This design was run with modified .lib files in place of the original ASAP7 PDK's. Gate delays, capacitances and power were changed (see the excerpt below), so these are not the results of the original ASAP7. The PDK's .lef, .gds and wire RC files are unchanged.

==> config.mk <==
export PLATFORM = asap7
export DESIGN_NAME = bpred_tracker
export DESIGN_NICKNAME = d
export VERILOG_FILES = /design/src/rtl/bpred_tracker.sv
export SDC_FILE = /design/constraint.sdc
export NUM_CORES = 1
export LEC_CHECK = 0
export BC_NLDM_LIB_FILES = /design/modified/asap7sc7p5t_AO_RVT_FF_nldm_211120.lib /design/modified/asap7sc7p5t_INVBUF_RVT_FF_nldm_220122.lib /design/modified/asap7sc7p5t_OA_RVT_FF_nldm_211120.lib /design/modified/asap7sc7p5t_SIMPLE_RVT_FF_nldm_211120.lib /design/modified/asap7sc7p5t_SEQ_RVT_FF_nldm_220123.lib
export BUFFER_PORTS_ARGS = -buffer_cell BUFx2_ASAP7_75t_R
export CAP_MARGIN = 10
export CORE_MARGIN = 1
export CORE_UTILIZATION = 60
export CORNER = BC
export CTS_CLUSTER_SIZE = 16
export DETAILED_ROUTE_END_ITERATION = 10
export PLACE_DENSITY = 0.88
export SYNTH_ARGS = -nofsm -noshare
export SYNTH_HDL_FRONTEND = slang
export SYNTH_SLANG_ARGS = --single-unit
==> constraint.sdc <==
# times in ps, capacitances in fF
create_clock -name clk -period 360 [get_ports clk]
set_clock_uncertainty 15 [all_clocks]
set_input_delay 18 -clock clk [delete_from_list [all_inputs] [get_ports clk]]
set_output_delay 18 -clock clk [all_outputs]
set_load 2 [all_outputs]
==> src/rtl/bpred_tracker.sv <==
// bpred_tracker: tracks in-flight branch predictions in order, drives the
// 1-bit prediction table's update port on resolve, and flushes wrong-path
// entries when the oldest branch turns out to be mispredicted.
module bpred_tracker #(
  parameter int unsigned PCWIDTH   = 32,
  parameter int unsigned DEPTH     = 4,
  parameter int unsigned LOG2DEPTH = 2
) (
  input  logic                 clk,
  input  logic                 reset,
  input  logic                 predict,
  input  logic [PCWIDTH-1:0]   predict_pc,
  input  logic                 prediction,
  input  logic                 resolve,
  input  logic                 resolve_taken,
  input  logic                 flush,
  output logic                 result_rdy,
  output logic                 result,
  output logic [PCWIDTH-1:0]   pc_result,
  output logic                 mispredict,
  output logic                 mispredict_taken,
  output logic                 full,
  output logic                 empty,
  output logic [LOG2DEPTH:0]   count,
  output logic                 err
);

  localparam int unsigned CW = LOG2DEPTH + 1;
  localparam int unsigned PW = LOG2DEPTH;

  // FIFO storage and capture stage
  logic [PCWIDTH-1:0] fifo_pc [DEPTH];
  logic [DEPTH-1:0]   fifo_pred;
  logic [PW-1:0]      wr_ptr;
  logic [PW-1:0]      rd_ptr;
  logic               pend_valid;
  logic [PCWIDTH-1:0] pend_pc;

  // Per-cycle control decisions
  logic [CW:0]        occ_c;
  logic               head_pred_c;
  logic [PCWIDTH-1:0] head_pc_c;
  logic               resolve_ok_c;
  logic               mis_c;
  logic               kill_c;
  logic               push_c;
  logic               pop_c;
  logic               capture_c;
  logic               err_set_c;

  // Decode this cycle's push/pop/capture/mispredict from registered state
  always_comb begin
    occ_c        = {1'b0, count} + (CW+1)'(pend_valid);
    full         = occ_c >= (CW+1)'(DEPTH);
    empty        = (count == CW'(0)) && !pend_valid;
    head_pred_c  = fifo_pred[rd_ptr];
    head_pc_c    = fifo_pc[rd_ptr];
    resolve_ok_c = resolve && !flush && (count != CW'(0));
    mis_c        = resolve_ok_c && (head_pred_c != resolve_taken);
    kill_c       = flush || mis_c;
    push_c       = pend_valid && !kill_c;
    pop_c        = resolve_ok_c && !mis_c;
    capture_c    = predict && !full && !kill_c;
    err_set_c    = !flush && ((predict && full) || (resolve && (count == CW'(0))));
  end

  // FIFO payload write; contents are don't-care until pushed
  always_ff @(posedge clk) begin
    if (push_c) begin
      fifo_pc[wr_ptr]   <= pend_pc;
      fifo_pred[wr_ptr] <= prediction;
    end
  end

  // Control state, pointers, table update port and status registers
  always_ff @(posedge clk) begin
    if (reset) begin
      wr_ptr           <= '0;
      rd_ptr           <= '0;
      count            <= '0;
      pend_valid       <= 1'b0;
      pend_pc          <= '0;
      result_rdy       <= 1'b0;
      result           <= 1'b0;
      pc_result        <= '0;
      mispredict       <= 1'b0;
      mispredict_taken <= 1'b0;
      err              <= 1'b0;
    end else begin
      pend_valid <= capture_c;
      if (capture_c) begin
        pend_pc <= predict_pc;
      end

      if (kill_c) begin
        wr_ptr <= '0;
        rd_ptr <= '0;
        count  <= '0;
      end else begin
        if (push_c) begin
          wr_ptr <= wr_ptr + PW'(1);
        end
        if (pop_c) begin
          rd_ptr <= rd_ptr + PW'(1);
        end
        if (push_c && !pop_c) begin
          count <= count + CW'(1);
        end else if (pop_c && !push_c) begin
          count <= count - CW'(1);
        end
      end

      result_rdy <= resolve_ok_c;
      if (resolve_ok_c) begin
        result    <= resolve_taken;
        pc_result <= head_pc_c;
      end

      mispredict <= mis_c;
      if (mis_c) begin
        mispredict_taken <= resolve_taken;
      end

      if (err_set_c) begin
        err <= 1'b1;
      end
    end
  end

endmodule

==> asap7_excerpts/config.mk <==
# Some lines of asap7/config.mk
# A value set with ?= is a default, which the design's own settings replace.
export DONT_USE_CELLS          = *x1p*_ASAP7* *xp*_ASAP7*
export DONT_USE_CELLS          += SDF* ICG*
export PLACE_DENSITY ?= 0.60
export MIN_ROUTING_LAYER       ?= M2
export MIN_CLK_ROUTING_LAYER   ?= M4
export MAX_ROUTING_LAYER       ?= M7
==> asap7_excerpts/tech.lef <==
# Some lines of asap7/lef/asap7_tech_1x_201209.lef
LAYER M2
  TYPE ROUTING ;
  DIRECTION HORIZONTAL ;
  WIDTH 0.018 ;
  PITCH 0.045 0.036 ;
END M2
LAYER M3
  TYPE ROUTING ;
  DIRECTION VERTICAL ;
  PITCH 0.036 ;
  WIDTH 0.018 ;
END M3
LAYER M4
  TYPE ROUTING ;
  DIRECTION HORIZONTAL ;
  PITCH 0.048 ;
  WIDTH 0.024 ;
END M4
LAYER M5
  TYPE ROUTING ;
  DIRECTION VERTICAL ;
  PITCH 0.048 ;
  WIDTH 0.024 ;
END M5
LAYER M6
  TYPE ROUTING ;
  DIRECTION HORIZONTAL ;
  PITCH 0.064 ;
  WIDTH 0.032 ;
END M6
LAYER M7
  TYPE ROUTING ;
  DIRECTION VERTICAL ;
  PITCH 0.064 ;
  WIDTH 0.032 ;
  TYPE ROUTING ;
  DIRECTION VERTICAL ;
END M7
# Some lines of asap7/lef/asap7sc7p5t_28_R_1x_220121a.lef
SITE asap7sc7p5t
  CLASS CORE ;
  SIZE 0.054 BY 0.270 ;
END asap7sc7p5t
==> asap7_excerpts/setRC.tcl <==
# Some lines of asap7/setRC.tcl
# Resistance in kohm and capacitance in fF, per um of wire. Final timing uses extracted values instead.
set_layer_rc -layer M2 -resistance 4.62311E-02 -capacitance 1.84542E-01
set_layer_rc -layer M3 -resistance 3.63251E-02 -capacitance 1.53955E-01
set_layer_rc -layer M4 -resistance 2.03083E-02 -capacitance 1.89434E-01
set_layer_rc -layer M5 -resistance 1.93005E-02 -capacitance 1.71593E-01
set_layer_rc -layer M6 -resistance 1.18619E-02 -capacitance 1.76146E-01
set_layer_rc -layer M7 -resistance 1.25311E-02 -capacitance 1.47030E-01
set_wire_rc -signal -resistance 3.23151E-02 -capacitance 1.73323E-01
set_wire_rc -clock -resistance 5.13971E-02 -capacitance 1.44549E-01
==> asap7_excerpts/modified/cells.lib <==
/* modified .lib (not the original values) */
/* Excerpt of the modified library that the flow read. It holds, for a selection of cell families,
   the type with the most total area after synthesis of the first run. Some cells of the worst setup
   path after synthesis of the first run are included. Some of that path's arcs have their delay
   table, with only the index points near the path's slews and loads. Of an arc's conditions, only
   those that set its delay on the path are kept. Further tables are examples, with their first few
   index points only. All files have the units and conditions of the first. Everything else is left
   out. */
/* /design/modified/asap7sc7p5t_AO_RVT_FF_nldm_211120.lib (modified) */
library (asap7sc7p5t_AO_RVT_FF_nldm_211120) {
  delay_model : table_lookup;
  capacitive_load_unit (1,ff);
  leakage_power_unit : "1pW";
  time_unit : "1ps";
  voltage_unit : "1V";
  input_threshold_pct_fall : 50;
  input_threshold_pct_rise : 50;
  nom_voltage : 0.77;
  output_threshold_pct_fall : 50;
  output_threshold_pct_rise : 50;
  slew_lower_threshold_pct_fall : 10;
  slew_lower_threshold_pct_rise : 10;
  slew_upper_threshold_pct_fall : 90;
  slew_upper_threshold_pct_rise : 90;
  lu_table_template (delay_template_7x7_x1) {
    variable_1 : input_net_transition;
    variable_2 : total_output_net_capacitance;
  }
  power_lut_template (power_template_7x7_x1) {
    variable_1 : input_transition_time;
    variable_2 : total_output_net_capacitance;
  }
  cell (AO21x2_ASAP7_75t_R) {
    area : 0.10206;
    pin (Y) {
      direction : output;
      function : "(A1 * A2) + (B)";
      timing () {
        related_pin : "B";
        timing_sense : positive_unate;
        timing_type : combinational;
        when : "(!A1 * A2)";
        cell_rise (delay_template_7x7_x1) {
          index_1 ("20, 40");
          index_2 ("1.44, 2.88, 5.76");
          values ( \
            "14.0592, 16.0735, 19.6569", \
            "17.1559, 19.2116, 22.842" \
          );
        }
      }
    }
    pin (A1) {
      direction : input;
      capacitance : 0.625831;
    }
    pin (A2) {
      direction : input;
      capacitance : 0.641914;
    }
    pin (B) {
      direction : input;
      capacitance : 0.642169;
    }
  }
  cell (AOI21x1_ASAP7_75t_R) {
    area : 0.11664;
    leakage_power () {
      value : 73.5213;
    }
    pin (Y) {
      direction : output;
      function : "(!A1 * !B) + (!A2 * !B)";
      internal_power () {
        related_pin : "B";
        when : "(!A1 * !A2)";
        rise_power (power_template_7x7_x1) {
          index_1 ("5, 10, 20");
          index_2 ("0.36, 0.72");
          values ( \
            "0.513184, 0.52074", \
            "0.504548, 0.508739", \
            "0.511255, 0.512754" \
          );
        }
      }
    }
    pin (A1) {
      direction : input;
      capacitance : 1.25219;
    }
    pin (A2) {
      direction : input;
      capacitance : 1.10067;
    }
    pin (B) {
      direction : input;
      capacitance : 1.25404;
    }
  }
}
/* /design/modified/asap7sc7p5t_INVBUF_RVT_FF_nldm_220122.lib (modified) */
library (asap7sc7p5t_INVBUF_RVT_FF_nldm_211120) {
  lu_table_template (delay_template_7x7_x1) {
    variable_1 : input_net_transition;
    variable_2 : total_output_net_capacitance;
  }
  cell (BUFx2_ASAP7_75t_R) {
    area : 0.0729;
    leakage_power () {
      value : 78.2807;
    }
    pin (Y) {
      direction : output;
      function : "A";
    }
    pin (A) {
      direction : input;
      capacitance : 0.559731;
    }
  }
  cell (BUFx3_ASAP7_75t_R) {
    area : 0.08748;
    pin (Y) {
      direction : output;
      function : "A";
      timing () {
        related_pin : "A";
        timing_sense : positive_unate;
        timing_type : combinational;
        cell_rise (delay_template_7x7_x1) {
          index_1 ("5, 10, 20, 40, 80, 160");
          index_2 ("5.76, 11.52");
          values ( \
            "21.9892, 29.2172", \
            "24.0236, 31.2412", \
            "27.7364, 34.8956", \
            "32.7223, 40.007", \
            "39.2617, 46.5742", \
            "47.6767, 54.9722" \
          );
        }
      }
    }
    pin (A) {
      direction : input;
      capacitance : 0.672708;
    }
  }
  cell (INVx1_ASAP7_75t_R) {
    area : 0.04374;
    leakage_power () {
      value : 39.1394;
    }
    pin (Y) {
      direction : output;
      function : "!A";
      timing () {
        related_pin : "A";
        timing_sense : negative_unate;
        timing_type : combinational;
        cell_rise (delay_template_7x7_x1) {
          index_1 ("5, 10, 20");
          index_2 ("0.72, 1.44, 2.88");
          values ( \
            "8.18542, 11.2978, 17.3924", \
            "10.5148, 13.9481, 20.0152", \
            "13.8113, 18.3718, 25.5581" \
          );
        }
      }
    }
    pin (A) {
      direction : input;
      capacitance : 0.929854;
    }
  }
}
/* /design/modified/asap7sc7p5t_OA_RVT_FF_nldm_211120.lib (modified) */
library (asap7sc7p5t_OA_RVT_FF_nldm_211120) {
  lu_table_template (delay_template_7x7_x1) {
    variable_1 : input_net_transition;
    variable_2 : total_output_net_capacitance;
  }
  power_lut_template (power_template_7x7_x1) {
    variable_1 : input_transition_time;
    variable_2 : total_output_net_capacitance;
  }
  cell (OA211x2_ASAP7_75t_R) {
    area : 0.11664;
    leakage_power () {
      value : 105.475;
    }
    pin (Y) {
      direction : output;
      function : "(A1 * B * C) + (A2 * B * C)";
      internal_power () {
        related_pin : "C";
        when : "(!A1 * A2 * B)";
        rise_power (power_template_7x7_x1) {
          index_1 ("5, 10");
          index_2 ("1.44, 2.88");
          values ( \
            "0.338619, 0.347472", \
            "0.335479, 0.344032" \
          );
        }
      }
    }
    pin (A1) {
      direction : input;
      capacitance : 0.557401;
    }
    pin (A2) {
      direction : input;
      capacitance : 0.587532;
    }
    pin (B) {
      direction : input;
      capacitance : 0.450128;
    }
    pin (C) {
      direction : input;
      capacitance : 0.460679;
    }
  }
  cell (OA21x2_ASAP7_75t_R) {
    area : 0.10206;
    pin (Y) {
      direction : output;
      function : "(A1 * B) + (A2 * B)";
      timing () {
        related_pin : "A2";
        timing_sense : positive_unate;
        timing_type : combinational;
        cell_rise (delay_template_7x7_x1) {
          index_1 ("20, 40, 80");
          index_2 ("1.44, 2.88");
          values ( \
            "17.7733, 20.1031", \
            "21.2047, 23.5953", \
            "25.7498, 28.18" \
          );
        }
      }
    }
    pin (A1) {
      direction : input;
      capacitance : 0.636908;
    }
    pin (A2) {
      direction : input;
      capacitance : 0.667945;
    }
    pin (B) {
      direction : input;
      capacitance : 0.655411;
    }
  }
}
/* /design/modified/asap7sc7p5t_SIMPLE_RVT_FF_nldm_211120.lib (modified) */
library (asap7sc7p5t_SIMPLE_RVT_FF_nldm_250407) {
  lu_table_template (delay_template_7x7) {
    variable_1 : input_net_transition;
    variable_2 : total_output_net_capacitance;
  }
  cell (AND3x1_ASAP7_75t_R) {
    area : 0.08748;
    cell_leakage_power : 51.5858;
    leakage_power () {
      value : 51.5858;
    }
    pin (Y) {
      direction : output;
      function : "(A * B * C)";
      timing () {
        related_pin : "B";
        timing_sense : positive_unate;
        timing_type : combinational;
        cell_rise (delay_template_7x7) {
          index_1 ("10, 20");
          index_2 ("2.88, 5.76");
          values ( \
            "41.1164, 54.3999", \
            "44.244, 57.5223" \
          );
        }
      }
    }
    pin (A) {
      direction : input;
      capacitance : 0.895051;
    }
    pin (B) {
      direction : input;
      capacitance : 0.839052;
    }
    pin (C) {
      direction : input;
      capacitance : 0.884221;
    }
  }
  cell (NAND2x1_ASAP7_75t_R) {
    area : 0.08748;
    cell_leakage_power : 117.567;
    leakage_power () {
      value : 117.567;
    }
    pin (Y) {
      direction : output;
      function : "(!A) + (!B)";
      timing () {
        related_pin : "A";
        timing_sense : negative_unate;
        timing_type : combinational;
        cell_rise (delay_template_7x7) {
          index_1 ("5, 10");
          index_2 ("0.72, 1.44, 2.88");
          values ( \
            "10.2365, 12.8795, 18.0171", \
            "12.4001, 15.0588, 20.2314" \
          );
        }
      }
    }
    pin (A) {
      direction : input;
      capacitance : 1.28399;
    }
    pin (B) {
      direction : input;
      capacitance : 1.28585;
    }
  }
  cell (NOR2x1_ASAP7_75t_R) {
    area : 0.08748;
    cell_leakage_power : 35.7809;
    leakage_power () {
      value : 35.7809;
    }
    pin (Y) {
      direction : output;
      function : "(!A * !B)";
      timing () {
        related_pin : "A";
        timing_sense : negative_unate;
        timing_type : combinational;
        cell_rise (delay_template_7x7) {
          index_1 ("5, 10");
          index_2 ("0.72, 1.44");
          values ( \
            "10.228, 13.0756", \
            "12.0652, 15.0037" \
          );
        }
      }
    }
    pin (A) {
      direction : input;
      capacitance : 1.43806;
    }
    pin (B) {
      direction : input;
      capacitance : 1.45753;
    }
  }
  cell (OR3x1_ASAP7_75t_R) {
    area : 0.08748;
    pin (Y) {
      direction : output;
      function : "(A) + (B) + (C)";
      timing () {
        related_pin : "C";
        timing_sense : positive_unate;
        timing_type : combinational;
        cell_rise (delay_template_7x7) {
          index_1 ("20, 40, 80");
          index_2 ("0.72, 1.44");
          values ( \
            "16.9502, 19.4077", \
            "20.4706, 22.9163", \
            "24.8497, 27.3792" \
          );
        }
      }
    }
    pin (A) {
      direction : input;
      capacitance : 0.653695;
    }
    pin (B) {
      direction : input;
      capacitance : 0.613187;
    }
    pin (C) {
      direction : input;
      capacitance : 0.646268;
    }
  }
  cell (OR4x1_ASAP7_75t_R) {
    area : 0.10206;
    cell_leakage_power : 90.8258;
    leakage_power () {
      value : 90.8258;
    }
    pin (Y) {
      direction : output;
      function : "(A) + (B) + (C) + (D)";
    }
    pin (A) {
      direction : input;
      capacitance : 0.65693;
    }
    pin (B) {
      direction : input;
      capacitance : 0.613645;
    }
    pin (C) {
      direction : input;
      capacitance : 0.612334;
    }
    pin (D) {
      direction : input;
      capacitance : 0.630443;
    }
  }
  cell (XNOR2x2_ASAP7_75t_R) {
    area : 0.16038;
    cell_leakage_power : 254.702;
    leakage_power () {
      value : 254.702;
    }
    pin (Y) {
      direction : output;
      function : "(A * B) + (!A * !B)";
      timing () {
        related_pin : "A";
        timing_sense : non_unate;
        timing_type : combinational;
        cell_rise (delay_template_7x7) {
          index_1 ("5, 10, 20");
          index_2 ("1.44, 2.88, 5.76");
          values ( \
            "21.7721, 24.1528, 28.4272", \
            "22.9852, 25.3717, 29.6417", \
            "25.1085, 27.4919, 31.773" \
          );
        }
      }
    }
    pin (A) {
      direction : input;
      capacitance : 1.26622;
    }
    pin (B) {
      direction : input;
      capacitance : 1.18678;
    }
  }
}
/* /design/modified/asap7sc7p5t_SEQ_RVT_FF_nldm_220123.lib (modified) */
library (asap7sc7p5t_SEQ_RVT_FF_nldm_220123) {
  lu_table_template (delay_template_7x7) {
    variable_1 : input_net_transition;
    variable_2 : total_output_net_capacitance;
  }
  power_lut_template (passive_power_template_7x1) {
    variable_1 : input_transition_time;
  }
  cell (DFFHQNx1_ASAP7_75t_R) {
    area : 0.2916;
    leakage_power () {
      value : 233.582;
    }
    pin (QN) {
      direction : output;
      function : "IQN";
      timing () {
        related_pin : "CLK";
        timing_sense : non_unate;
        timing_type : rising_edge;
        cell_rise (delay_template_7x7) {
          index_1 ("5, 10");
          index_2 ("1.44, 2.88, 5.76, 11.52");
          values ( \
            "50.8081, 58.2701, 70.7598, 92.6227", \
            "52.9084, 60.3789, 72.8967, 94.7776" \
          );
        }
      }
    }
    pin (CLK) {
      direction : input;
      capacitance : 0.642072;
      internal_power () {
        when : "(!D * !QN)";
        fall_power (passive_power_template_7x1) {
          index_1 ("5, 10, 20");
          values ( \
            "0.70074, 0.695084, 0.69005" \
          );
        }
      }
    }
    pin (D) {
      direction : input;
      capacitance : 0.76426;
    }
    ff (IQN,IQNN) {
      clocked_on : "CLK";
      next_state : "!D";
    }
  }
}
(results with the modified .lib)
* The excerpt's cells in the synthesized netlist of the first run
Cells by type:
- DFFHQNx1 | number 209, area 60.944 µm²
- OA211x2 | number 132, area 15.396 µm²
- AOI21x1 | number 65, area 7.582 µm²
- OA21x2 | number 74, area 7.552 µm²
- INVx1 | number 149, area 6.517 µm²
- AND3x1 | number 74, area 6.474 µm²
- NAND2x1 | number 69, area 6.036 µm²
- BUFx2 | number 67, area 4.884 µm²
- OR4x1 | number 33, area 3.368 µm²
- OR3x1 | number 35, area 3.062 µm²
- BUFx3 | number 25, area 2.187 µm²
- NOR2x1 | number 6, area 0.525 µm²
- XNOR2x2 | number 2, area 0.321 µm²
- AO21x2 | number 1, area 0.102 µm²
- other types (13) | number 97, area 9.302 µm²
- all cells | number 1038, area 134.253 µm²

* Cell delays on the worst setup path before layout of the first run
OpenSTA, ideal clock, no wires.
Start of the path: path kind register -> register, launch clock arrival 0.0 ps
Arcs:
- DFFHQNx1 | pins CLK to QN, edges rise to rise, input slew 0.0 ps, output load 5.03 fF, arc delay 65.5 ps
- AND3x2 | pins A to Y, edges rise to rise, input slew 51.9 ps, output load 4.26 fF, arc delay 58.8 ps
- OR3x1 | pins C to Y, edges rise to rise, input slew 32.5 ps, output load 0.67 fF, arc delay 19.0 ps
- BUFx3 | pins A to Y, edges rise to rise, input slew 8.5 ps, output load 6.81 fF, arc delay 24.7 ps
- AO21x2 | pins B to Y, edges rise to rise, input slew 22.7 ps, output load 4.47 fF, arc delay 18.5 ps
- AND3x1 | pins B to Y, edges rise to rise, input slew 15.9 ps, output load 4.02 fF, arc delay 48.2 ps
- BUFx3 | pins A to Y, edges rise to rise, input slew 47.4 ps, output load 6.68 fF, arc delay 35.1 ps
- OA21x2 | pins A2 to Y, edges rise to rise, input slew 23.6 ps, output load 0.76 fF, arc delay 17.3 ps
At the end point: data arrival time 287.1 ps, required time 324.4 ps, slack 37.3 ps

(results with the modified .lib)
==> results of run 1 <==
report_power, final:
group | switching, W | leakage (nW) | internal [W]
combinational | 0.000119 | 71.9 | 0.000258
clock | 0.000363 | 5.14 | 0.000698
sequential | 0.0000563 | 50.2 | 0.000938
per-stage QoR:
stage          hold slack [ps]  power (W)  area [um^2]  cells  setup slack (ps)
3_5_place_dp              25.0    0.00133          140   1173              35.6
2_1_floorplan             5.74    0.00129          134   1038              37.3
6_report                  3.35    0.00243          162   1428              10.3
5_1_grt                  0.291    0.00248          162   1428              7.88
4_1_cts                  0.321    0.00242          162   1423              14.5
3_3_place_gp              24.8    0.00132          140   1173              38.0
final timing paths:
path                                      from            end  slack (ps)  cells past startpoint
worst max-delay path                 rd_ptr[0]  fifo_pc[0][8]          10                      7
worst min-delay path            predict_pc[24]    pend_pc[24]           3                      7
worst max register to register       rd_ptr[0]  fifo_pc[0][8]          10                      7
worst min register to register   fifo_pc[0][6]  fifo_pc[0][6]          33                      1
registers in the layout (all words and copies together) (netlist names):
name,cells
pend_pc,32
pend_valid,1
fifo_pc,128
fifo_pred,4
rd_ptr,2
err,1
result_rdy,1
mispredict,1
pc_result,32
result,1
mispredict_taken,1
count,3
wr_ptr,2
layer usage:
layer	share of wire (%)	routed length, um	GRT usage (%)
M2	32	961	27.7
M3	53	1620	28.5
M4	13	383	2.36
M5	2.8	85	2.31
M6	0	0	0
M7	0	0	0
critical path, delay by kind of cell, from the launching register on:
kind,cells,cell delay (ps)
flops,1,78
buf+inv,1,41
simple gates,3,87
compound gates,3,73
synth_stat cells (2+ instances only):
cell type	n
DFFHQNx1	209
AND4x1	6
OA211x2	132
BUFx3	25
NAND2x2	3
AND2x2	6
BUFx4f	2
NOR3x1	3
OA21x2	74
NOR2x1	6
OR2x2	2
AOI21x1	65
INVx1	149
BUFx2	67
NAND2x1	69
OR4x1	33
XNOR2x2	2
AND3x1	74
OR3x1	35
AO21x1	69
repair_timing:
action / in CTS / in global routing
hold endpoints to repair: 56 / 6
endpoints found under the setup margin: 0 / 0
hold buffers: 203 / 5
area by class of cell:
cell class                      instances  area (um^2)
Sequential cell                       209         61.0
Multi-Input combinational cell        585         59.6
Fill cell                             987         59.4
Timing Repair Buffer                  328         24.8
Clock buffer                           45         6.60
Inverter                              149         6.53
Tap cell                              110         3.21
Clock inverter                          2        0.117
cell families after synthesis:
family                 synth area share [%]
XOR/XNOR                              0.239
buffers and inverters                  10.4
flip-flops                             45.4
AO/OA/AOI/OAI                          27.6
AND/OR/NAND/NOR                        16.3
==> tab_implementation.tex, run 1 <==
\begin{tabular}{lr}
\hline
Metric & Value \\
\hline
\multicolumn{2}{l}{\textbf{Power and ir drop}} \\
Power per Cell Area & approximately 15000 nW/um\^{}2 \\
Max IR drop VDD & 6.11 mV \\
Pleak & 127 nW \\
\multicolumn{2}{l}{\textbf{Final layout}} \\
Fin util & between 70\% and 80\% \\
Net count reported at finish & 1340 \\
Area growth from synthesis to final layout & 20.6\% \\
Most used cells in the layout excluding fill and tap cells & 288 x BUFx2, 208 x DFFHQNx1, 148 x INVx1, 132 x OA211x2, 74 x OA21x2 \\
Antenna cells & 0 \\
Share of post-route cells with drive strength above 1 & a little under half \\
Most common library cell in the layout ignoring fill and taps & BUFx2 \\
\multicolumn{2}{l}{\textbf{GRT}} \\
Via count of the first global-routing pass & 9646 \\
Largest net degree at the start of global routing & 69 \\
Congestion Overflow GR & 0 \\
Total routing resource utilization after global routing & about 13\% \\
Global-route wire length before repair & $\sim$4800 um \\
\multicolumn{2}{l}{\textbf{Synthesis}} \\
Async SR Flop Fraction & 0\% \\
Area share of the largest cell type after synthesis & a little under half \\
Sequential-to-total area share from yosys stat & between 40 and 50\% \\
Synthesized cell area & 134 um\^{}2 \\
Number of different library cells in the post-synthesis netlist & 27 \\
Area contributors post-synth & DFFHQNx1 45\%, OA211x2 11\%, AOI21x1 5.6\% \\
Post-Synthesis Mean Instance Area & 0.129 um\^{}2 \\
Cells after synthesis & 1038 \\
Synthesis warning total & 1 \\
Post-synth net total & between 1000 and 1500 \\
Synth Register Bits & between 200 and 250 \\
Most common flop cell mapped by yosys & DFFHQNx1 \\
Top cell type by total area after synthesis & DFFHQNx1 \\
\multicolumn{2}{l}{\textbf{Min path}} \\
Path category of the worst min-delay check & in2reg \\
\multicolumn{2}{l}{\textbf{STA}} \\
Post-route setup TNS & 0 ps \\
Number of endpoints with negative hold slack in the final report & 0 \\
Minimum period implied by the final worst setup slack & 350 ps \\
Headroom to the max-slew limit & a little over half \\
Final setup viols & 0 \\
Transition time at the pin with the least slew margin & 145 ps \\
Final clock period utilization by the worst path & 97.1\% \\
Max-slew violation total from the final report & 0 \\
Maximum frequency from static timing analysis & 2860 MHz \\
Setup repair after global routing missed its margin & false \\
\multicolumn{2}{l}{\textbf{Place}} \\
HPWL reported at the end of detailed placement & between 1500 and 2000 um \\
Port-buffer cells & 80 \\
Routability congestion estimate from global placement & 0.560 \\
\multicolumn{2}{l}{\textbf{Floorplan}} \\
Initial core utilization & 60.7\% \\
Total I/O pin count & 81 \\
Vert. Die Dim & 17.0 um \\
Die outline width & 17.0 um \\
Number of placement rows & 55 \\
Total core area & 221 um\^{}2 \\
Die Footprint & 288 um\^{}2 \\
\multicolumn{2}{l}{\textbf{Detailed routing}} \\
First-pass iteration count of the detailed router & 4 \\
Post-route ant nets & 0 \\
Vias & between 10000 and 15000 \\
Drt first-iter violations & approximately 190 \\
Average detailed-routed wire length per instance & 2.13 um \\
Post-detailed-route via-to-cell ratio & 7.47 \\
Total DRC errors in the routed layout & 0 \\
Total length of routed wires & 3050 um \\
\multicolumn{2}{l}{\textbf{Clock network}} \\
H-tree levels & 1 \\
Number of gates resized after CTS & 0 \\
CTS tree & built \\
Worst skew pair latency & 103 ps \\
Number of CTS-inserted buffers & 28 \\
Number of setup buffers added after CTS & 0 \\
Cell at the root of the clock tree & BUFx4 \\
Number of buffers on the longest clock path & 3 \\
Clock transition at the registers of the reported paths & 18 ps \\
Clock sinks & 209 \\
\multicolumn{2}{l}{\textbf{Setup path}} \\
Critical-path cell list & NAND2x1 > OA211x2 > OR3x1 > AO21x2 > BUFx6f > AND3x1 > AOI21x1 \\
Classification of the worst setup path & reg2reg \\
Cell with the largest stage delay on the worst path & DFFHQNx3 \\
Required time of the worst setup path & 430 ps \\
Delay of the slowest critical-path stage & 78 ps \\
Arrival time at the worst endpoint & 419 ps \\
Startpoint kind of the worst setup timing path & register \\
Largest fanout on the critical path & 52 \\
Sort of element at the end of the critical path & register \\
\multicolumn{2}{l}{\textbf{Run status}} \\
Status & complete, no violations \\
\multicolumn{2}{l}{\textbf{Job}} \\
Max-cap violations & 0 \\
\hline
\end{tabular}
Power figures use the tool's default switching activity.
==> inputs of run 2 (changes only) <==
- clock period: 360 -> 374 ps (I/O delays scaled with it)
(results with the modified .lib)
==> run 2 against run 1 <==
Register-to-register slack better by 5 ps. Sequential share of layout area is 0.075 points lower. Combinational power is 3% lower. Highest routed layer unchanged.
==> tab_implementation.tex, run 2 (synthesis gave the netlist of run 1 again) <==
\begin{tabular}{lr}
\hline
Metric & Value \\
\hline
\multicolumn{2}{l}{\textbf{Final layout}} \\
Largest registers & fifo\_pc: 128 flops, pc\_result: 32 flops, pend\_pc: 32 flops \\
FF+latch area & 61.0 um\^{}2 \\
Max FFs per register & 128 \\
Footprint of the multi-input gates & 59.6 um\^{}2 \\
Antenna cells & 0 \\
Fin util & 73.3\% \\
Most common library cell in the layout ignoring fill and taps & BUFx2 \\
Most used cells in the layout excluding fill and tap cells & 286 x BUFx2, 208 x DFFHQNx1, 148 x INVx1, 132 x OA211x2, 74 x OA21x2 \\
Largest register by flop count & fifo\_pc \\
Net count reported at finish & $\sim$1300 \\
Share of post-route cells with drive strength above 1 & 45.7\% \\
Area growth from synthesis to final layout & 20.8\% \\
Layout fillers & approximately 1000 \\
\multicolumn{2}{l}{\textbf{Setup path}} \\
Worst-case reg-to-reg path depth & 9 \\
Crit path launch & rd\_ptr[0] \\
Beginning of the worst register-to-register path & rd\_ptr[0] \\
Startpoint kind of the worst setup timing path & register \\
Required time of the worst setup path & 454 ps \\
End of the worst register-to-register path & fifo\_pred[1] \\
Classification of the worst setup path & reg2reg \\
Arrival time at the worst endpoint & 439 ps \\
Largest fanout on the critical path & 51 \\
Sort of element at the end of the critical path & register \\
Worst reg-to-reg setup slack & $\sim$15 ps \\
\multicolumn{2}{l}{\textbf{GRT}} \\
Largest net degree at the start of global routing & 69 \\
Global-route wire length before repair & 4950 um \\
Via count of the first global-routing pass & 10200 \\
Congestion Overflow GR & 0 \\
Total routing resource utilization after global routing & 13.2\% \\
\multicolumn{2}{l}{\textbf{STA}} \\
Headroom to the max-slew limit & 42.2\% \\
Setup repair after global routing missed its margin & false \\
Final clock period utilization by the worst path & 96.0\% \\
Maximum frequency from static timing analysis & 2780 MHz \\
Max-slew violation total from the final report & 0 \\
Transition time at the pin with the least slew margin & 185 ps \\
Minimum period implied by the final worst setup slack & 359 ps \\
Post-route setup TNS & 0 ps \\
Final setup viols & 0 \\
Number of endpoints with negative hold slack in the final report & 0 \\
\multicolumn{2}{l}{\textbf{Clock network}} \\
Number of CTS-inserted buffers & 27 \\
Cell at the root of the clock tree & BUFx4 \\
Number of hold buffers added after cts & 202 \\
Number of setup buffers added after CTS & 0 \\
Number of buffers on the longest clock path & 3 \\
Number of gates resized after CTS & 0 \\
Worst skew pair latency & approximately 100 ps \\
Clock sinks & between 200 and 250 \\
H-tree levels & 1 \\
CTS tree & built \\
Clock transition at the registers of the reported paths & 18 ps \\
\multicolumn{2}{l}{\textbf{Floorplan}} \\
Vert. Die Dim & 17.0 um \\
Total core area & 221 um\^{}2 \\
Initial core utilization & 60.7\% \\
Total I/O pin count & 81 \\
Number of placement rows & 55 \\
Die Footprint & around 290 um\^{}2 \\
Die outline width & 17.0 um \\
\multicolumn{2}{l}{\textbf{Min path}} \\
Hold Crit Depth & 7 \\
Worst hold endpoint & pend\_pc[28] \\
Path category of the worst min-delay check & in2reg \\
Source of the worst hold timing path & predict\_pc[28] \\
\multicolumn{2}{l}{\textbf{Detailed routing}} \\
First-pass iteration count of the detailed router & 4 \\
Drt first-iter violations & 276 \\
M2 layer wirelength in the final routing & 968 um \\
Post-route ant nets & 0 \\
Total DRC errors in the routed layout & 0 \\
Routed length on M4 & 395 um \\
Post-detailed-route via-to-cell ratio & 7.54 \\
Vias & roughly 11000 \\
Total length of routed wires & about 3200 um \\
Average detailed-routed wire length per instance & roughly 2.2 um \\
Sum of M3 wire segment lengths after detailed routing & $\sim$1700 um \\
\multicolumn{2}{l}{\textbf{Run status}} \\
Status & complete, no violations \\
\multicolumn{2}{l}{\textbf{Job}} \\
Max-cap violations & 0 \\
\multicolumn{2}{l}{\textbf{Place}} \\
Port-buffer cells & 80 \\
HPWL reported at the end of detailed placement & approximately 1700 um \\
Routability congestion estimate from global placement & 0.557 \\
\multicolumn{2}{l}{\textbf{Power and ir drop}} \\
Power per Cell Area & 14800 nW/um\^{}2 \\
Pleak & $\sim$130 nW \\
Max IR drop VDD & 5.76 mV \\
\hline
\end{tabular}
run 2: cell types whose count changed in the layout (fill, tap and decap cells not counted), sizes merged:
| cell | previous run | this run |
|---|---|---|
| INV | 151 | 150 |
run 2: worst max-delay path, cell delays in order (launching register included):
cell and delay [ps]:
DFFHQNx3 81, NAND2x1 23, OA211x2 24, OR3x1 19, AO21x2 33, BUFx6f 44, AND3x1 45, BUFx2 20
AO21x1 10, BUFx2 18
run 2: worst max path at each step:
stage	end	slack, ps
detailed placement	rd_ptr[1]	39
global route	fifo_pred[1]	15
global placement	rd_ptr[1]	43
CTS	fifo_pred[1]	29
floorplan	fifo_pc[3][10]	51
finish	fifo_pred[1]	15
run 2: layout make-up:
class | instances | area share (%)
Tap cell | 110 | 1.98
Clock inverter | 1 | 0.0360
Clock buffer | 48 | 4.38
Sequential cell | 209 | 37.6
Inverter | 149 | 4.03
Timing Repair Buffer | 325 | 15.2
Multi-Input combinational cell | 585 | 36.8
run 2: power by group:
group          internal, W  total (W)  switching, W
Sequential        0.000902   0.000957     0.0000549
Combinational     0.000248   0.000364      0.000115
Clock             0.000724    0.00108      0.000355
run 2: layer usage:
metal  vias to the layer above  track usage [%]  share of wire [%]
M7                           -                0                  0
M6                           0                0                  0
M5                           0             3.45                3.5
M4                         136             2.19                 13
M3                         850             30.1                 53
M2                        5697             28.0                 31
M1                        4077                -                  -
run 2: metrics by stage:
stage / total power, W / hold WS [ps] / cells / setup slack, ps / instance area, um^2
after floorplan: 0.00124 / 6.44 / 1038 / 51.3 / 134
after global routing: 0.00244 / -0.128 / 1427 / 14.6 / 162
after detailed placement: 0.00128 / 25.6 / 1172 / 39.3 / 140
after CTS: 0.00239 / 0.0400 / 1423 / 29.3 / 162
final: 0.00240 / 2.54 / 1427 / 14.9 / 162
after global placement: 0.00127 / 25.5 / 1172 / 43.1 / 140
==> inputs of run 3 (changes only) <==
- ABC_AREA: not set -> 1
- CORE_UTILIZATION: 60 -> 61
- PLACE_DENSITY: 0.88 -> 0.89
(results with the modified .lib)
==> run 3 against run 2 <==
The flow now finishes with violations (negative setup slack). Non-clock buffer count grew 3. Largest power group unchanged. Die area is 15% higher. Power rose by 4.4%. Core utilization fell by 0.95 points. Sequential share of layout area shrank 4.7 points. Cell count decreased by 2.5%. Largest cell class is now multi-input gates. First-iteration DRC count shrank 16%. Highest routed layer unchanged. Flip-flop and latch count is the same. Routed wire length up 7.8%. Hold slack worse by 1.0 ps. Via count increased by 1.7%. Combinational power increased by 25%.
==> tab_implementation.tex, run 3 <==
\begin{tabular}{lr}
\hline
Metric & Value \\
\hline
\multicolumn{2}{l}{\textbf{GRT}} \\
Via count of the first global-routing pass & 10600 \\
Largest net degree at the start of global routing & between 70 and 80 \\
Total routing resource utilization after global routing & 12.6\% \\
Congestion Overflow GR & 0 \\
Global-route wire length before repair & 5420 um \\
\multicolumn{2}{l}{\textbf{STA}} \\
Final worst-path setup slack & -1.45 ps \\
Number of endpoints with negative hold slack in the final report & 0 \\
Post-route worst hold slack & 1.50 ps \\
Final clock period utilization by the worst path & 100\% \\
Maximum frequency from static timing analysis & 2660 MHz \\
Final setup viols & 5 \\
Minimum period implied by the final worst setup slack & roughly 380 ps \\
Setup repair after global routing missed its margin & false \\
Max-slew violation total from the final report & 0 \\
Transition time at the pin with the least slew margin & 184 ps \\
Headroom to the max-slew limit & 42.6\% \\
\multicolumn{2}{l}{\textbf{Setup path}} \\
Arrival time at the worst endpoint & approximately 440 ps \\
Largest fanout on the critical path & 64 \\
Sort of element at the end of the critical path & register \\
Startpoint kind of the worst setup timing path & register \\
Classification of the worst setup path & reg2reg \\
Required time of the worst setup path & 442 ps \\
\multicolumn{2}{l}{\textbf{Clock network}} \\
CTS tree & built \\
H-tree levels & 1 \\
Number of CTS-inserted buffers & 28 \\
Clock transition at the registers of the reported paths & 18 ps \\
Number of setup buffers added after CTS & 0 \\
Number of buffers on the longest clock path & 3 \\
Clock sinks & approximately 210 \\
Worst skew pair latency & 105 ps \\
Cell at the root of the clock tree & BUFx4 \\
\multicolumn{2}{l}{\textbf{Final layout}} \\
Share of post-route cells with drive strength above 1 & between 40\% and 50\% \\
Largest registers & fifo\_pc: 128 flops, pc\_result: 32 flops, pend\_pc: 32 flops \\
Most used cells in the layout excluding fill and tap cells & 287 x BUFx2, 207 x DFFHQNx1, 141 x OAI21x1, 133 x AO21x1, 133 x AO31x2 \\
Area growth from synthesis to final layout & 16.5\% \\
Net count reported at finish & 1291 \\
Most common library cell in the layout ignoring fill and taps & BUFx2 \\
Max FFs per register & 128 \\
Fin util & 72.3\% \\
Antenna cells & 0 \\
Largest register by flop count & fifo\_pc \\
\multicolumn{2}{l}{\textbf{Synthesis}} \\
Post-Synthesis Mean Instance Area & 0.154 um\^{}2 \\
Post-synth net total & about 1100 \\
Number of different library cells in the post-synthesis netlist & 29 \\
Area share of the largest cell type after synthesis & 38.3\% \\
Synthesized cell area & 159 um\^{}2 \\
Area contributors post-synth & DFFHQNx1 38\%, AO31x2 19\%, OAI21x1 10\% \\
Sequential-to-total area share from yosys stat & 38.3\% \\
Async SR Flop Fraction & 0\% \\
Cells after synthesis & 1032 \\
Synthesis warning total & 1 \\
Most common flop cell mapped by yosys & DFFHQNx1 \\
Top cell type by total area after synthesis & DFFHQNx1 \\
Most repeated cell in the gate-level netlist after synthesis & DFFHQNx1 \\
Most frequent cells after synthesis & 209 x DFFHQNx1, 141 x OAI21x1, 133 x AO21x1, 133 x AO31x2, 109 x BUFx2 \\
Synth Register Bits & $\sim$210 \\
\multicolumn{2}{l}{\textbf{Detailed routing}} \\
Post-route ant nets & 0 \\
Total length of routed wires & $\sim$3400 um \\
First-pass iteration count of the detailed router & 4 \\
Vias & between 10000 and 15000 \\
Average detailed-routed wire length per instance & 2.44 um \\
Drt first-iter violations & between 200 and 250 \\
Total DRC errors in the routed layout & 0 \\
Post-detailed-route via-to-cell ratio & about 7.9 \\
\multicolumn{2}{l}{\textbf{Run status}} \\
Violations in the final reports & negative setup slack \\
Status & complete, but fails checks \\
\multicolumn{2}{l}{\textbf{Floorplan}} \\
Total I/O pin count & 81 \\
Vert. Die Dim & between 15 and 20 um \\
Initial core utilization & 62.1\% \\
Die outline width & 18.2 um \\
Total core area & 256 um\^{}2 \\
Number of placement rows & 59 \\
Die Footprint & 330 um\^{}2 \\
\multicolumn{2}{l}{\textbf{Place}} \\
Port-buffer cells & 80 \\
HPWL reported at the end of detailed placement & 1930 um \\
Routability congestion estimate from global placement & 0.567 \\
\multicolumn{2}{l}{\textbf{Power and ir drop}} \\
Max IR drop VDD & 8.49 mV \\
Power per Cell Area & between 10000 and 15000 nW/um\^{}2 \\
Pleak & 117 nW \\
\multicolumn{2}{l}{\textbf{Job}} \\
Max-cap violations & 0 \\
\multicolumn{2}{l}{\textbf{Min path}} \\
Path category of the worst min-delay check & in2reg \\
\hline
\end{tabular}
run 3: what timing repair did:
| item | CTS | global route |
|---|---|---|
| hold buffers | 208 | 0 |
| resized for setup | 0 | 0 |
| hold endpoints to repair | 109 | 0 |
run 3: power breakdown:
part,internal [W],total (W),leakage (nW),switching [W]
logic,0.000284,0.000454,63.8,0.000170
clock network,0.000724,0.00109,5.63,0.000369
registers,0.000898,0.000960,47.2,0.0000616
run 3: critical path, cell delays in order, from the launching register on:
cell	delay (ps)
DFFHQNx2	86
NAND2x1	33
AO21x1	18
XOR2x2	33
AOI21x1	34
BUFx24	57
AO31x2	25
OAI21x1	6
run 3: final timing paths:
path | startpoint | to | slack [ps] | cells after the start
worst max-delay path | rd_ptr[0] | fifo_pc[2][26] | -1 | 7
worst min-delay path | predict_pc[1] | pend_pc[1] | 2 | 8
worst max register to register | rd_ptr[0] | fifo_pc[2][26] | -1 | 7
worst min register to register | pc_result[5] | pc_result[5] | 37 | 1
run 3: per-stage QoR:
stage	setup TNS, ps	setup slack, ps	total power (W)	instance area [um^2]	std cells
floorplan	0	51.9	0.00134	159	1032
global placement	0	7.89	0.00136	163	1132
detailed placement	0	5.29	0.00137	163	1132
CTS	0	8.61	0.00250	185	1392
global route	0	0.539	0.00255	185	1392
finish	-4.05	-1.45	0.00251	185	1392
run 3: cells by family (layout without fill, tap and decap cells):
kind of cell	count (synthesis)	after routing	share of synthesized area, %
compound gates	527	527	48.1
buf+inv	225	467	9.22
flops	209	209	38.3
simple gates	69	69	4.18
xor+xnor	2	2	0.202
run 3: final cells by class:
cell class	count	area, um^2
clock inverter	3	0.204
sequential	209	61.0
fill	974	70.9
multi-input combinational	598	83.8
clock buffer	49	7.13
inverter	87	3.95
tap	118	3.44
timing repair buffer	328	26.0
run 3: per-layer routing:
metal / part of all wire [%] / wire length, um / global-route usage [%] / up-vias
M5: 4.0 / 137 / 3.14 / 0
M3: 52 / 1770 / 27.6 / 727
M7: 0 / 0 / 0 / -
M2: 34 / 1150 / 27.9 / 5981
M4: 9.9 / 337 / 2.26 / 137
M6: 0 / 0 / 0 / 0
M1: - / - / - / 4103
